==> src/rtl/hosted_sys_mem_sched_if.sv <==
// Bundle of the per-master AXI handshakes, the sys_mem port handshakes and the
// scheduler's select/status outputs for hosted_sys_mem_sched.
interface hosted_sys_mem_sched_if #(
  parameter int NM = 3,
  parameter int SW = (NM > 1) ? $clog2(NM) : 1
);
  logic [NM-1:0]   s_arvalid, s_arready, s_rvalid, s_rready;
  logic [NM-1:0]   s_awvalid, s_awready, s_wvalid, s_wready, s_wlast;
  logic [NM-1:0]   s_bvalid, s_bready;
  logic [NM*8-1:0] s_awlen;
  logic            m_arvalid, m_arready, m_rvalid, m_rlast, m_rready;
  logic            m_awvalid, m_awready, m_wvalid, m_wlast, m_wready;
  logic            m_bvalid, m_bready;
  logic [SW-1:0]   rd_sel, wr_sel;
  logic            wlast_err;

  modport slave (
    input  s_arvalid, s_rready, s_awvalid, s_awlen, s_wvalid, s_wlast, s_bready,
    input  m_arready, m_rvalid, m_rlast, m_awready, m_wready, m_bvalid,
    output s_arready, s_rvalid, s_awready, s_wready, s_bvalid,
    output m_arvalid, m_rready, m_awvalid, m_wvalid, m_wlast, m_bready,
    output rd_sel, wr_sel, wlast_err
  );

  modport master (
    output s_arvalid, s_rready, s_awvalid, s_awlen, s_wvalid, s_wlast, s_bready,
    output m_arready, m_rvalid, m_rlast, m_awready, m_wready, m_bvalid,
    input  s_arready, s_rvalid, s_awready, s_wready, s_bvalid,
    input  m_arvalid, m_rready, m_awvalid, m_wvalid, m_wlast, m_bready,
    input  rd_sel, wr_sel, wlast_err
  );
endinterface

==> src/rtl/hosted_sys_mem_sched.sv <==
// Burst-atomic round-robin scheduler for the shared sys_mem AXI port. Independent
// read and write engines; selects are exported to drive external payload muxes.
module hosted_sys_mem_sched #(
  parameter int NM = 3,
  parameter int SW = (NM > 1) ? $clog2(NM) : 1
) (
  input  logic                    clk,
  input  logic                    arst,
  hosted_sys_mem_sched_if.slave   bus
);

  // First requester at or above ptr, wrapping; ptr itself when nobody asks.
  function automatic logic [SW-1:0] rr_pick(input logic [NM-1:0] req, input logic [SW-1:0] ptr);
    int idx;
    logic [SW-1:0] sel;
    sel = ptr;
    for (int k = NM-1; k >= 0; k--) begin
      idx = int'(ptr) + k;
      if (idx >= NM) idx = idx - NM;
      if (req[idx]) sel = SW'(idx);
    end
    return sel;
  endfunction

  function automatic logic [SW-1:0] nxt(input logic [SW-1:0] sel);
    return (int'(sel) == NM-1) ? '0 : sel + 1'b1;
  endfunction

  typedef enum logic [1:0] {R_IDLE, R_ADDR, R_DATA} rstate_t;
  typedef enum logic [1:0] {W_IDLE, W_ADDR, W_DATA, W_RESP} wstate_t;

  rstate_t       rstate;
  wstate_t       wstate;
  logic [SW-1:0] rd_ptr, wr_ptr, rd_sel, wr_sel;
  logic [7:0]    cnt;
  logic          wlast_err;

  logic          ar_hs, r_hs, aw_hs, w_hs, b_hs;

  assign ar_hs = (rstate == R_ADDR) && bus.s_arvalid[rd_sel] && bus.m_arready;
  assign r_hs  = (rstate == R_DATA) && bus.m_rvalid && bus.s_rready[rd_sel];
  assign aw_hs = (wstate == W_ADDR) && bus.s_awvalid[wr_sel] && bus.m_awready;
  assign w_hs  = (wstate == W_DATA) && bus.s_wvalid[wr_sel] && bus.m_wready;
  assign b_hs  = (wstate == W_RESP) && bus.m_bvalid && bus.s_bready[wr_sel];

  always_ff @(posedge clk or posedge arst) begin
    if (arst) begin
      rstate <= R_IDLE;
      rd_ptr <= '0;
      rd_sel <= '0;
    end else begin
      case (rstate)
        R_IDLE: if (|bus.s_arvalid) begin
          rd_sel <= rr_pick(bus.s_arvalid, rd_ptr);
          rstate <= R_ADDR;
        end
        R_ADDR: if (ar_hs) rstate <= R_DATA;
        R_DATA: if (r_hs && bus.m_rlast) begin
          rstate <= R_IDLE;
          rd_ptr <= nxt(rd_sel);
        end
        default: rstate <= R_IDLE;
      endcase
    end
  end

  // cnt holds beats remaining after the current one; zero marks the last beat.
  always_ff @(posedge clk or posedge arst) begin
    if (arst) begin
      wstate    <= W_IDLE;
      wr_ptr    <= '0;
      wr_sel    <= '0;
      cnt       <= '0;
      wlast_err <= 1'b0;
    end else begin
      case (wstate)
        W_IDLE: if (|bus.s_awvalid) begin
          wr_sel <= rr_pick(bus.s_awvalid, wr_ptr);
          wstate <= W_ADDR;
        end
        W_ADDR: if (aw_hs) begin
          cnt    <= bus.s_awlen[8*wr_sel +: 8];
          wstate <= W_DATA;
        end
        W_DATA: if (w_hs) begin
          if (bus.s_wlast[wr_sel] != (cnt == 8'd0)) wlast_err <= 1'b1;
          if (cnt == 8'd0) wstate <= W_RESP;
          else             cnt    <= cnt - 8'd1;
        end
        W_RESP: if (b_hs) begin
          wstate <= W_IDLE;
          wr_ptr <= nxt(wr_sel);
        end
        default: wstate <= W_IDLE;
      endcase
    end
  end

  logic [NM-1:0] s_arready, s_rvalid, s_awready, s_wready, s_bvalid;
  logic          m_arvalid, m_rready, m_awvalid, m_wvalid, m_wlast, m_bready;

  // Handshakes pass straight through to the granted master only.
  always_comb begin
    s_arready = '0;
    s_rvalid  = '0;
    m_arvalid = 1'b0;
    m_rready  = 1'b0;
    case (rstate)
      R_ADDR: begin
        m_arvalid         = bus.s_arvalid[rd_sel];
        s_arready[rd_sel] = bus.m_arready;
      end
      R_DATA: begin
        s_rvalid[rd_sel] = bus.m_rvalid;
        m_rready         = bus.s_rready[rd_sel];
      end
      default: ;
    endcase
  end

  always_comb begin
    s_awready = '0;
    s_wready  = '0;
    s_bvalid  = '0;
    m_awvalid = 1'b0;
    m_wvalid  = 1'b0;
    m_wlast   = 1'b0;
    m_bready  = 1'b0;
    case (wstate)
      W_ADDR: begin
        m_awvalid         = bus.s_awvalid[wr_sel];
        s_awready[wr_sel] = bus.m_awready;
      end
      W_DATA: begin
        m_wvalid         = bus.s_wvalid[wr_sel];
        s_wready[wr_sel] = bus.m_wready;
        m_wlast          = (cnt == 8'd0);
      end
      W_RESP: begin
        s_bvalid[wr_sel] = bus.m_bvalid;
        m_bready         = bus.s_bready[wr_sel];
      end
      default: ;
    endcase
  end

  assign bus.s_arready = s_arready;
  assign bus.s_rvalid  = s_rvalid;
  assign bus.s_awready = s_awready;
  assign bus.s_wready  = s_wready;
  assign bus.s_bvalid  = s_bvalid;
  assign bus.m_arvalid = m_arvalid;
  assign bus.m_rready  = m_rready;
  assign bus.m_awvalid = m_awvalid;
  assign bus.m_wvalid  = m_wvalid;
  assign bus.m_wlast   = m_wlast;
  assign bus.m_bready  = m_bready;
  assign bus.rd_sel    = rd_sel;
  assign bus.wr_sel    = wr_sel;
  assign bus.wlast_err = wlast_err;

endmodule

==> src/flat_wrapper.sv <==
// flat-port wrapper written by rule: the top's interface ports become plain ports
module hosted_sys_mem_sched_flat 
#(
  parameter int NM = 3,
  parameter int SW = (NM > 1) ? $clog2(NM) : 1
)
  (clk, arst, bus_s_arvalid, bus_s_rready, bus_s_awvalid, bus_s_awlen, bus_s_wvalid, bus_s_wlast, bus_s_bready, bus_m_arready, bus_m_rvalid, bus_m_rlast, bus_m_awready, bus_m_wready, bus_m_bvalid, bus_s_arready, bus_s_rvalid, bus_s_awready, bus_s_wready, bus_s_bvalid, bus_m_arvalid, bus_m_rready, bus_m_awvalid, bus_m_wvalid, bus_m_wlast, bus_m_bready, bus_rd_sel, bus_wr_sel, bus_wlast_err);
  hosted_sys_mem_sched_if #(.NM(NM), .SW(SW)) bus_i ();
  input  logic clk;
  input  logic arst;
  input wire logic [$bits(bus_i.s_arvalid)-1:0] bus_s_arvalid;
  input wire logic [$bits(bus_i.s_rready)-1:0] bus_s_rready;
  input wire logic [$bits(bus_i.s_awvalid)-1:0] bus_s_awvalid;
  input wire logic [$bits(bus_i.s_awlen)-1:0] bus_s_awlen;
  input wire logic [$bits(bus_i.s_wvalid)-1:0] bus_s_wvalid;
  input wire logic [$bits(bus_i.s_wlast)-1:0] bus_s_wlast;
  input wire logic [$bits(bus_i.s_bready)-1:0] bus_s_bready;
  input wire logic [$bits(bus_i.m_arready)-1:0] bus_m_arready;
  input wire logic [$bits(bus_i.m_rvalid)-1:0] bus_m_rvalid;
  input wire logic [$bits(bus_i.m_rlast)-1:0] bus_m_rlast;
  input wire logic [$bits(bus_i.m_awready)-1:0] bus_m_awready;
  input wire logic [$bits(bus_i.m_wready)-1:0] bus_m_wready;
  input wire logic [$bits(bus_i.m_bvalid)-1:0] bus_m_bvalid;
  output wire logic [$bits(bus_i.s_arready)-1:0] bus_s_arready;
  output wire logic [$bits(bus_i.s_rvalid)-1:0] bus_s_rvalid;
  output wire logic [$bits(bus_i.s_awready)-1:0] bus_s_awready;
  output wire logic [$bits(bus_i.s_wready)-1:0] bus_s_wready;
  output wire logic [$bits(bus_i.s_bvalid)-1:0] bus_s_bvalid;
  output wire logic [$bits(bus_i.m_arvalid)-1:0] bus_m_arvalid;
  output wire logic [$bits(bus_i.m_rready)-1:0] bus_m_rready;
  output wire logic [$bits(bus_i.m_awvalid)-1:0] bus_m_awvalid;
  output wire logic [$bits(bus_i.m_wvalid)-1:0] bus_m_wvalid;
  output wire logic [$bits(bus_i.m_wlast)-1:0] bus_m_wlast;
  output wire logic [$bits(bus_i.m_bready)-1:0] bus_m_bready;
  output wire logic [$bits(bus_i.rd_sel)-1:0] bus_rd_sel;
  output wire logic [$bits(bus_i.wr_sel)-1:0] bus_wr_sel;
  output wire logic [$bits(bus_i.wlast_err)-1:0] bus_wlast_err;
  assign bus_i.s_arvalid = bus_s_arvalid;
  assign bus_i.s_rready = bus_s_rready;
  assign bus_i.s_awvalid = bus_s_awvalid;
  assign bus_i.s_awlen = bus_s_awlen;
  assign bus_i.s_wvalid = bus_s_wvalid;
  assign bus_i.s_wlast = bus_s_wlast;
  assign bus_i.s_bready = bus_s_bready;
  assign bus_i.m_arready = bus_m_arready;
  assign bus_i.m_rvalid = bus_m_rvalid;
  assign bus_i.m_rlast = bus_m_rlast;
  assign bus_i.m_awready = bus_m_awready;
  assign bus_i.m_wready = bus_m_wready;
  assign bus_i.m_bvalid = bus_m_bvalid;
  assign bus_s_arready = bus_i.s_arready;
  assign bus_s_rvalid = bus_i.s_rvalid;
  assign bus_s_awready = bus_i.s_awready;
  assign bus_s_wready = bus_i.s_wready;
  assign bus_s_bvalid = bus_i.s_bvalid;
  assign bus_m_arvalid = bus_i.m_arvalid;
  assign bus_m_rready = bus_i.m_rready;
  assign bus_m_awvalid = bus_i.m_awvalid;
  assign bus_m_wvalid = bus_i.m_wvalid;
  assign bus_m_wlast = bus_i.m_wlast;
  assign bus_m_bready = bus_i.m_bready;
  assign bus_rd_sel = bus_i.rd_sel;
  assign bus_wr_sel = bus_i.wr_sel;
  assign bus_wlast_err = bus_i.wlast_err;
  hosted_sys_mem_sched #(.NM(NM), .SW(SW)) u_core (.clk(clk), .arst(arst), .bus(bus_i));
endmodule
==> config.mk <==
export PLATFORM = ihp-sg13g2
export DESIGN_NAME = hosted_sys_mem_sched_flat
export DESIGN_NICKNAME = d
export VERILOG_FILES = /design/src/rtl/hosted_sys_mem_sched_if.sv /design/src/rtl/hosted_sys_mem_sched.sv /design/src/flat_wrapper.sv
export SDC_FILE = /design/constraint.sdc
export NUM_CORES = 1
export LEC_CHECK = 0
export BUFFER_PORTS_ARGS = -buffer_cell sg13g2_buf_1
export CAP_MARGIN = 10
export CORE_UTILIZATION = 50
export CTS_CLUSTER_DIAMETER = 40
export CTS_CLUSTER_SIZE = 8
export DETAILED_ROUTE_END_ITERATION = 16
export PLACE_DENSITY_LB_ADDON = 0.1
export SETUP_SLACK_MARGIN = 0.15
export SLEW_MARGIN = 20
export SYNTH_ARGS = -nofsm -noshare
export SYNTH_HDL_FRONTEND = slang
export SYNTH_SLANG_ARGS = --single-unit
==> constraint.sdc <==
create_clock -name clk -period 1.62 [get_ports clk]
set_input_delay 0.081 -clock clk [delete_from_list [all_inputs] [get_ports clk]]
set_output_delay 0.081 -clock clk [all_outputs]
set_load 0.005 [all_outputs]
==> ihp-sg13g2_excerpts/config.mk <==
# Excerpt of ihp-sg13g2/config.mk
# The design's config.mk overrides what is set with ?=.
export DONT_USE_CELLS += \
sg13g2_lgcp_1 \
sg13g2_sighold \
sg13g2_slgcp_1 \
sg13g2_dfrbp_2
export CORE_MARGIN ?= 17.5
export PLACE_DENSITY ?= 0.65
export MIN_ROUTING_LAYER    ?= Metal2
export MAX_ROUTING_LAYER    ?= Metal5
==> ihp-sg13g2_excerpts/tech.lef <==
# Excerpt of ihp-sg13g2/lef/sg13g2_tech.lef
LAYER Metal2
  TYPE ROUTING ;
  DIRECTION VERTICAL ;
  PITCH 0.48 ;
  WIDTH 0.20 ;
END Metal2
LAYER Metal3
  TYPE ROUTING ;
  DIRECTION HORIZONTAL ;
  PITCH 0.42 ;
  WIDTH 0.20 ;
END Metal3
LAYER Metal4
  TYPE ROUTING ;
  DIRECTION VERTICAL ;
  PITCH 0.48 ;
  WIDTH 0.20 ;
END Metal4
LAYER Metal5
  TYPE ROUTING ;
  DIRECTION HORIZONTAL ;
  PITCH 0.42 ;
  WIDTH 0.20 ;
END Metal5
# Excerpt of ihp-sg13g2/lef/sg13g2_stdcell.lef
SITE CoreSite
  CLASS CORE ;
  SIZE 0.48 BY 3.78 ;
END CoreSite
==> ihp-sg13g2_excerpts/setRC.tcl <==
# Excerpt of ihp-sg13g2/setRC.tcl
# kohm/um and pF/um, for estimates until the routed wires are extracted.
set_layer_rc -layer Metal2 -resistance 2.53519E-03 -capacitance 1.69121E-04
set_layer_rc -layer Metal3 -resistance 1.54329E-03 -capacitance 1.82832E-04
set_layer_rc -layer Metal4 -resistance 6.31424E-04 -capacitance 1.66454E-04
set_layer_rc -layer Metal5 -resistance 6.84051E-04 -capacitance 8.57431E-05
set_wire_rc -signal -resistance 2.07259E-03 -capacitance 1.73072E-04
set_wire_rc -clock -resistance 2.48603E-03 -capacitance 1.44812E-04
==> ihp-sg13g2_excerpts/cells.lib <==
/* Parts of the Liberty data used for synthesis and timing (excerpt, values as in the source).
   Cells: for some kinds of gate, the type with the most total area after synthesis. Some cells of
   the worst setup path after synthesis are included. Some of that path's arcs have their delay
   table, with only the index points near the path's slews and loads. Of an arc's conditions, only
   those that set its delay on the path are kept. Other cells, attributes and tables are omitted. */
/* ihp-sg13g2/lib/sg13g2_stdcell_typ_1p20V_25C.lib */
library (sg13g2_stdcell_typ_1p20V_25C) {
  delay_model : table_lookup;
  capacitive_load_unit (1,pf);
  leakage_power_unit : "1pW";
  time_unit : "1ns";
  voltage_unit : "1V";
  nom_temperature : 25;
  nom_voltage : 1.2;
  operating_conditions (sg13g2_stdcell_typ_1p20V_25C) {
    process : 1;
    temperature : 25;
    voltage : 1.2;
  }
  lu_table_template (TIMING_DELAY_7x7ds1) {
    variable_1 : input_net_transition;
    variable_2 : total_output_net_capacitance;
  }
  cell (sg13g2_a22oi_1) {
    area : 10.8486;
    cell_leakage_power : 138.865;
    pin (Y) {
      direction : "output";
      function : "!((A1*A2)+(B1*B2))";
      timing () {
        related_pin : "A1";
        timing_sense : negative_unate;
        timing_type : combinational;
        when : "(A2 * B1)";
        cell_rise (TIMING_DELAY_7x7ds1) {
          index_1 ("0.0186, 0.0966, 0.174");
          index_2 ("0.001, 0.0234");
          values ( \
            "0.0540753, 0.18555", \
            "0.082028, 0.218856", \
            "0.0986505, 0.246579" \
          );
        }
      }
    }
    pin (A1) {
      direction : "input";
      capacitance : 0.00310361;
      rise_capacitance : 0.00308057;
      fall_capacitance : 0.00312665;
    }
    pin (A2) {
      direction : "input";
      capacitance : 0.00309569;
      rise_capacitance : 0.00314706;
      fall_capacitance : 0.00304433;
    }
    pin (B1) {
      direction : "input";
      capacitance : 0.00303787;
      rise_capacitance : 0.00317505;
      fall_capacitance : 0.0029007;
    }
    pin (B2) {
      direction : "input";
      capacitance : 0.00301539;
      rise_capacitance : 0.00307879;
      fall_capacitance : 0.002952;
    }
  }
  cell (sg13g2_buf_16) {
    area : 45.36;
    pin (X) {
      direction : "output";
      function : "A";
      timing () {
        related_pin : "A";
        timing_sense : positive_unate;
        timing_type : combinational;
        cell_rise (TIMING_DELAY_7x7ds1) {
          index_1 ("0.0966, 0.174, 0.3294");
          index_2 ("0.001, 0.3744");
          values ( \
            "0.09361, 0.168776", \
            "0.118026, 0.195208", \
            "0.153532, 0.234971" \
          );
        }
      }
    }
    pin (A) {
      direction : "input";
      capacitance : 0.0170499;
      rise_capacitance : 0.0173358;
      fall_capacitance : 0.016764;
    }
  }
  cell (sg13g2_buf_8) {
    area : 23.5872;
    pin (X) {
      direction : "output";
      function : "A";
      timing () {
        related_pin : "A";
        timing_sense : positive_unate;
        timing_type : combinational;
        cell_rise (TIMING_DELAY_7x7ds1) {
          index_1 ("0.0966, 0.174, 0.3294");
          index_2 ("0.001, 0.1872");
          values ( \
            "0.0936785, 0.167695", \
            "0.118276, 0.194256", \
            "0.153844, 0.234287" \
          );
        }
      }
    }
    pin (A) {
      direction : "input";
      capacitance : 0.00856578;
      rise_capacitance : 0.00870885;
      fall_capacitance : 0.00842272;
    }
  }
  cell (sg13g2_dfrbpq_1) {
    area : 48.9888;
    cell_leakage_power : 510.516;
    pin (Q) {
      direction : "output";
      function : "IQ";
      timing () {
        related_pin : "CLK";
        timing_sense : non_unate;
        timing_type : rising_edge;
        cell_rise (TIMING_DELAY_7x7ds1) {
          index_1 ("0.0186, 0.0966, 0.174");
          index_2 ("0.001, 0.0234");
          values ( \
            "0.156312, 0.221556", \
            "0.193883, 0.259702", \
            "0.219552, 0.28525" \
          );
        }
      }
    }
    pin (CLK) {
      direction : "input";
      capacitance : 0.00276968;
      rise_capacitance : 0.00296935;
      fall_capacitance : 0.00253673;
    }
    pin (D) {
      direction : "input";
      capacitance : 0.00141962;
      rise_capacitance : 0.00140953;
      fall_capacitance : 0.00142972;
    }
    pin (RESET_B) {
      direction : "input";
      capacitance : 0.00508666;
      rise_capacitance : 0.00509659;
      fall_capacitance : 0.00507838;
    }
    ff (IQ,IQN) {
      clear : "RESET_B'";
      clocked_on : "CLK";
      next_state : "D";
    }
  }
  cell (sg13g2_mux2_1) {
    area : 18.144;
    cell_leakage_power : 246.339;
    pin (X) {
      direction : "output";
      function : "(!S*A0)+(S*A1)";
      timing () {
        related_pin : "S";
        timing_sense : negative_unate;
        timing_type : combinational;
        when : "(A0 * !A1)";
        cell_fall (TIMING_DELAY_7x7ds1) {
          index_1 ("0.0186, 0.0966, 0.174");
          index_2 ("0.001, 0.0234");
          values ( \
            "0.138607, 0.204684", \
            "0.171992, 0.237997", \
            "0.193266, 0.259153" \
          );
        }
      }
    }
    pin (A0) {
      direction : "input";
      capacitance : 0.00278055;
      rise_capacitance : 0.00282301;
      fall_capacitance : 0.00273808;
    }
    pin (A1) {
      direction : "input";
      capacitance : 0.00288461;
      rise_capacitance : 0.0029269;
      fall_capacitance : 0.00284232;
    }
    pin (S) {
      direction : "input";
      capacitance : 0.00505031;
      rise_capacitance : 0.00509659;
      fall_capacitance : 0.00500403;
    }
  }
  cell (sg13g2_mux2_2) {
    area : 19.9584;
    pin (X) {
      direction : "output";
      function : "(!S*A0)+(S*A1)";
      timing () {
        related_pin : "A0";
        timing_sense : positive_unate;
        timing_type : combinational;
        cell_fall (TIMING_DELAY_7x7ds1) {
          index_1 ("0.0186, 0.0966, 0.174");
          index_2 ("0.001, 0.0468");
          values ( \
            "0.117344, 0.205617", \
            "0.150593, 0.239095", \
            "0.178231, 0.268842" \
          );
        }
      }
    }
    pin (A0) {
      direction : "input";
      capacitance : 0.00277208;
      rise_capacitance : 0.00281155;
      fall_capacitance : 0.0027326;
    }
    pin (A1) {
      direction : "input";
      capacitance : 0.00287527;
      rise_capacitance : 0.00291488;
      fall_capacitance : 0.00283566;
    }
    pin (S) {
      direction : "input";
      capacitance : 0.00504218;
      rise_capacitance : 0.0050886;
      fall_capacitance : 0.00499575;
    }
  }
  cell (sg13g2_nor2_1) {
    area : 7.2576;
    cell_leakage_power : 82.9235;
    pin (Y) {
      direction : "output";
      function : "!(A+B)";
    }
    pin (A) {
      direction : "input";
      capacitance : 0.00304068;
      rise_capacitance : 0.00301218;
      fall_capacitance : 0.00306918;
    }
    pin (B) {
      direction : "input";
      capacitance : 0.00291906;
      rise_capacitance : 0.00299277;
      fall_capacitance : 0.00284534;
    }
  }
  cell (sg13g2_o21ai_1) {
    area : 9.072;
    cell_leakage_power : 126.64;
    pin (Y) {
      direction : "output";
      function : "!((A1+A2)*B1)";
      timing () {
        related_pin : "A1";
        timing_sense : negative_unate;
        timing_type : combinational;
        cell_fall (TIMING_DELAY_7x7ds1) {
          index_1 ("0.0186, 0.0966");
          index_2 ("0.001, 0.0234");
          values ( \
            "0.0463427, 0.141384", \
            "0.0732122, 0.176555" \
          );
        }
      }
    }
    pin (A1) {
      direction : "input";
      capacitance : 0.00337155;
      rise_capacitance : 0.00346418;
      fall_capacitance : 0.00327892;
    }
    pin (A2) {
      direction : "input";
      capacitance : 0.0033406;
      rise_capacitance : 0.00352754;
      fall_capacitance : 0.00315366;
    }
    pin (B1) {
      direction : "input";
      capacitance : 0.00320963;
      rise_capacitance : 0.00329962;
      fall_capacitance : 0.00311964;
    }
  }
}
## Use of the excerpt's cells after synthesis

Cells by type:

| cell | count | total area (um2) |
|---|---|---|
| dfrbpq_1 | 21 | 1,028.8 |
| mux2_1 | 18 | 326.6 |
| o21ai_1 | 24 | 217.7 |
| nor2_1 | 28 | 203.2 |
| a22oi_1 | 14 | 151.9 |
| buf_16 | 1 | 45.4 |
| buf_8 | 1 | 23.6 |
| mux2_2 | 1 | 20.0 |
| other types (19) | 109 | 974.3 |
| total | 217 | 2,991.4 |

## Cell delays on the worst setup path before layout

Ideal clock, no wire load.

| start of the path | value |
|---|---|
| path type | reg-to-reg |
| clock arrival at the launching flip-flop | 0.0000 ns |

Arc by arc:

| cell | timing arc | edge in and out | input transition (ns) | output load (pF) | arc delay (ns) |
|---|---|---|---|---|---|
| dfrbpq_1 | CLK -> Q | rise -> rise | 0.0000 | 0.0223 | 0.2094 |
| buf_16 | A -> X | rise -> rise | 0.0990 | 0.0419 | 0.1026 |
| mux2_1 | S -> X | rise -> fall | 0.0280 | 0.0027 | 0.1477 |
| mux2_2 | A0 -> X | fall -> fall | 0.0340 | 0.0174 | 0.1556 |
| a22oi_1 | A1 -> Y | fall -> rise | 0.0581 | 0.0213 | 0.1898 |
| buf_8 | A -> X | rise -> rise | 0.2159 | 0.0346 | 0.1418 |
| o21ai_1 | A1 -> Y | rise -> fall | 0.0394 | 0.0031 | 0.0627 |
| o21ai_1 | B1 -> Y | fall -> rise | 0.0408 | 0.0014 | 0.0345 |

| end of the path | value |
|---|---|
| arrival | 1.0441 ns |
| data required time | 1.4926 ns |
| setup slack | 0.4485 ns |

==> run metrics <==
first-pass GRT wire length=10,900 µm; total iterations of the first detailed-routing run=4; startpoint types=flop; post-route ant nets=0; syn_nets=roughly 270; clock edge transition at the registers on the reported setup and hold paths=0.05 ns; root buffer cell=buf_4; Worst slew margin=0.894; Int Pwr=about 1.6 mW; Leak=147 nW; post-synthesis cell area=2990 µm²; Via density=5.78; post-synthesis cell count=217; Reg area=slightly above 1000 µm²; # rows=20; total track usage=0.0775; Post CTS Setup Buffer Count=0; FMAX=772 MHz; post-DP HPWL=5810 µm; Ys Warns=1; pin count of the biggest net entering global routing=9; Synth top area share=0.344; Switching Share=0.344; period utilization=0.800; Via Count=1,763; hold crit path type=input port to flop; Worst Skew=0.00682 ns; worst hold slack=0.107 ns; VDD IR max=about 4500 µV; Die H=112 µm; TritonCTS clock tree=done; htree depth=2; Starting Density=0.515; Max stage delay cell, worst path=dfrbpq_1; WL/cell=22.5 µm; max-fanout violation count=0; Most used DFF post-synth=dfrbpq_1; Clock Tree Buf Depth=2; WP buf/inv=2; Die ar.=~13,000 µm²; number of port buffers=75; worst setup margin=between 0.3 and 0.4 ns; Crit path depth=6; Final Hold Fails=0; CP endpoint=u_core.cnt[3]$_DFFE_PP0P_; First DRT Iteration DRCs=93; footprint of the multi-input gates=1750 µm²; flops & latches, synth=21; vias in the first global route=1,904; max-cap viol count=0; Crit. Startpoint=u_core.bus.wr_sel[0]$_DFFE_PP0P_; Chip Width=112 µm; core area=5810 µm²; pwr dens=~700 nW/µm²; final core occ=0.621; Slowest Stage Delay on Critical Path=0.24 ns; fillers=341; total CTS buffers=5; FF-to-FF End=u_core.cnt[3]$_DFFE_PP0P_; status=complete, no violations; final-report max-slew violation count=0; Logic pwr share=0.429; number of gates resized after cts=0; CP endpoint kind=flop; Critical Path RT=1.68 ns; initial antenna violation count=0; Layout area overhead=20.6%; Clock Latency Late Sink=0.19 ns; unrepaired setup endpoints after global routing=no; final-report setup violation count=0; worst reg2reg startpoint=u_core.bus.wr_sel[0]$_DFFE_PP0P_; share of layout cells above drive strength 1=0.0230; CP Max Fanout=8; Clk network pwr share=0.095; drt total wl=6860 µm; RePlAce Congestion=0.630; cells along the critical path=buf_1 -> buf_1 -> mux2_1 -> a221oi_1 -> a21o_1 -> o21ai_1; GR Overflow Total=0; delay-heaviest family, CP=buffers and inverters; Nets=354; worst reg-to-reg path cell count=6; Remaining DRCs=0; most frequent CP cell=buf_1; HP Start=bus_s_awvalid[2]; hold_buf cts=0; Ports=76; P_sw=0.857 mW; count of cell types in the netlist=27; setup_tns=0 ns; pre-CTS WS=0.331 ns; R2R Setup Slk=0.32 ns; Ant. Diodes=0; register share of total power=0.476; critical path type=flop to flop; Worst EP arrival=about 1.4 ns; Synth area leader=dfrbpq_1; CTS sink count=21; Syn Area/Cell=13.8 µm²; Synth area leaders=dfrbpq_1, mux2_1, o21ai_1; Seq/Total Area, Yosys=0.344; Tap Count=0; final worst path period need=1.30 ns; Tightest Pin Transition=between 0.2 and 0.3 ns
==> flip-flops by register name, summed over array words and instances, names as in the netlist <==
register	cells
u_core.bus.rd_sel	2
u_core.bus.wlast_err	1
u_core.bus.wr_sel	2
u_core.cnt	8
u_core.rd_ptr	2
u_core.rstate	2
u_core.wr_ptr	2
u_core.wstate	2
==> cells in the final DEF (no fill, tap or decap), drive strengths merged, types with 3 or more instances in the layout <==
cell type / count
a221oi: 4
o21ai: 24
nor4: 5
mux2: 19
a22oi: 14
nor3: 11
buf: 95
nand4: 3
and2: 6
nor2b: 12
inv: 18
nand2: 16
nand2b: 7
nand3: 3
a21o: 5
dfrbpq: 21
nor2: 28
a21oi: 9
==> per-stage QoR <==
stage               power (mW)  std cells  instance area (µm²)
detailed placement        2.26        297                 3520
floorplan                 2.00        217                 2990
finish                    2.49        305                 3610
global route              2.68        305                 3610
global placement          2.25        297                 3520
CTS                       2.50        305                 3610
==> Yosys cell counts (5+ instances only) <==
cell type  count
nand2_1       16
a22oi_1       14
nor2_1        28
nor3_1        11
nor2b_1       12
inv_1         15
o21ai_1       24
dfrbpq_1      21
nand2b_1       7
mux2_1        18
buf_1          8
a21o_1         5
a21oi_1        9
and2_1         6
==> kinds of logic after synthesis <==
kind of cell | count (synthesis) | synth area share
muxes | 19 | 0.116
buffers and inverters | 25 | 0.0698
AOI/OAI and AO/OA | 56 | 0.191
xor gates and xnor gates | 1 | 0.00485
and+or+nand+nor | 95 | 0.274
DFF | 21 | 0.344
==> worst register-to-register path, stage delays in order, from the launching register on <==
cell,delay [ns]
dfrbpq_1,0.24
buf_1,0.18
buf_1,0.23
mux2_1,0.21
a221oi_1,0.14
a21o_1,0.11
o21ai_1,0.06
==> per-layer routing <==
metal | wire length, µm | up-vias | GRT usage
Metal1 | - | 957 | -
Metal2 | 3270 | 794 | 0.172
Metal3 | 3560 | 12 | 0.141
Metal4 | 32 | 0 | 0
Metal5 | 0 | - | 0
==> power by group through the flow <==
stage | Combinational, mW | Sequential [mW] | Clock, mW
CTS | 1.07 | 1.18 | 0.242
detailed placement | 1.07 | 1.19 | 0
global route | 1.21 | 1.21 | 0.265
finish | 1.07 | 1.19 | 0.238
global placement | 1.06 | 1.19 | 0
floorplan | 0.860 | 1.14 | 0
==> layout make-up <==
class / instances / share of cell area
Clock buffer: 5 / 0.0201
Clock inverter: 3 / 0.00453
Inverter: 15 / 0.0226
Multi-Input combinational cell: 171 / 0.486
Sequential cell: 21 / 0.285
Timing Repair Buffer: 90 / 0.181
==> worst min-delay path by stage <==
stage	slack, ns	to	depth (start not counted)
floorplan	0.19	u_core.bus.wr_sel[1]$_DFFE_PP0P_	2
global placement	0.27	u_core.bus.wlast_err$_DFFE_PP0P_	1
detailed placement	0.28	u_core.bus.wlast_err$_DFFE_PP0P_	1
CTS	0.10	u_core.bus.wr_sel[1]$_DFFE_PP0P_	3
global route	0.11	u_core.bus.wr_sel[0]$_DFFE_PP0P_	3
finish	0.11	u_core.bus.wr_sel[1]$_DFFE_PP0P_	3
Power figures use the tool's default switching activity.
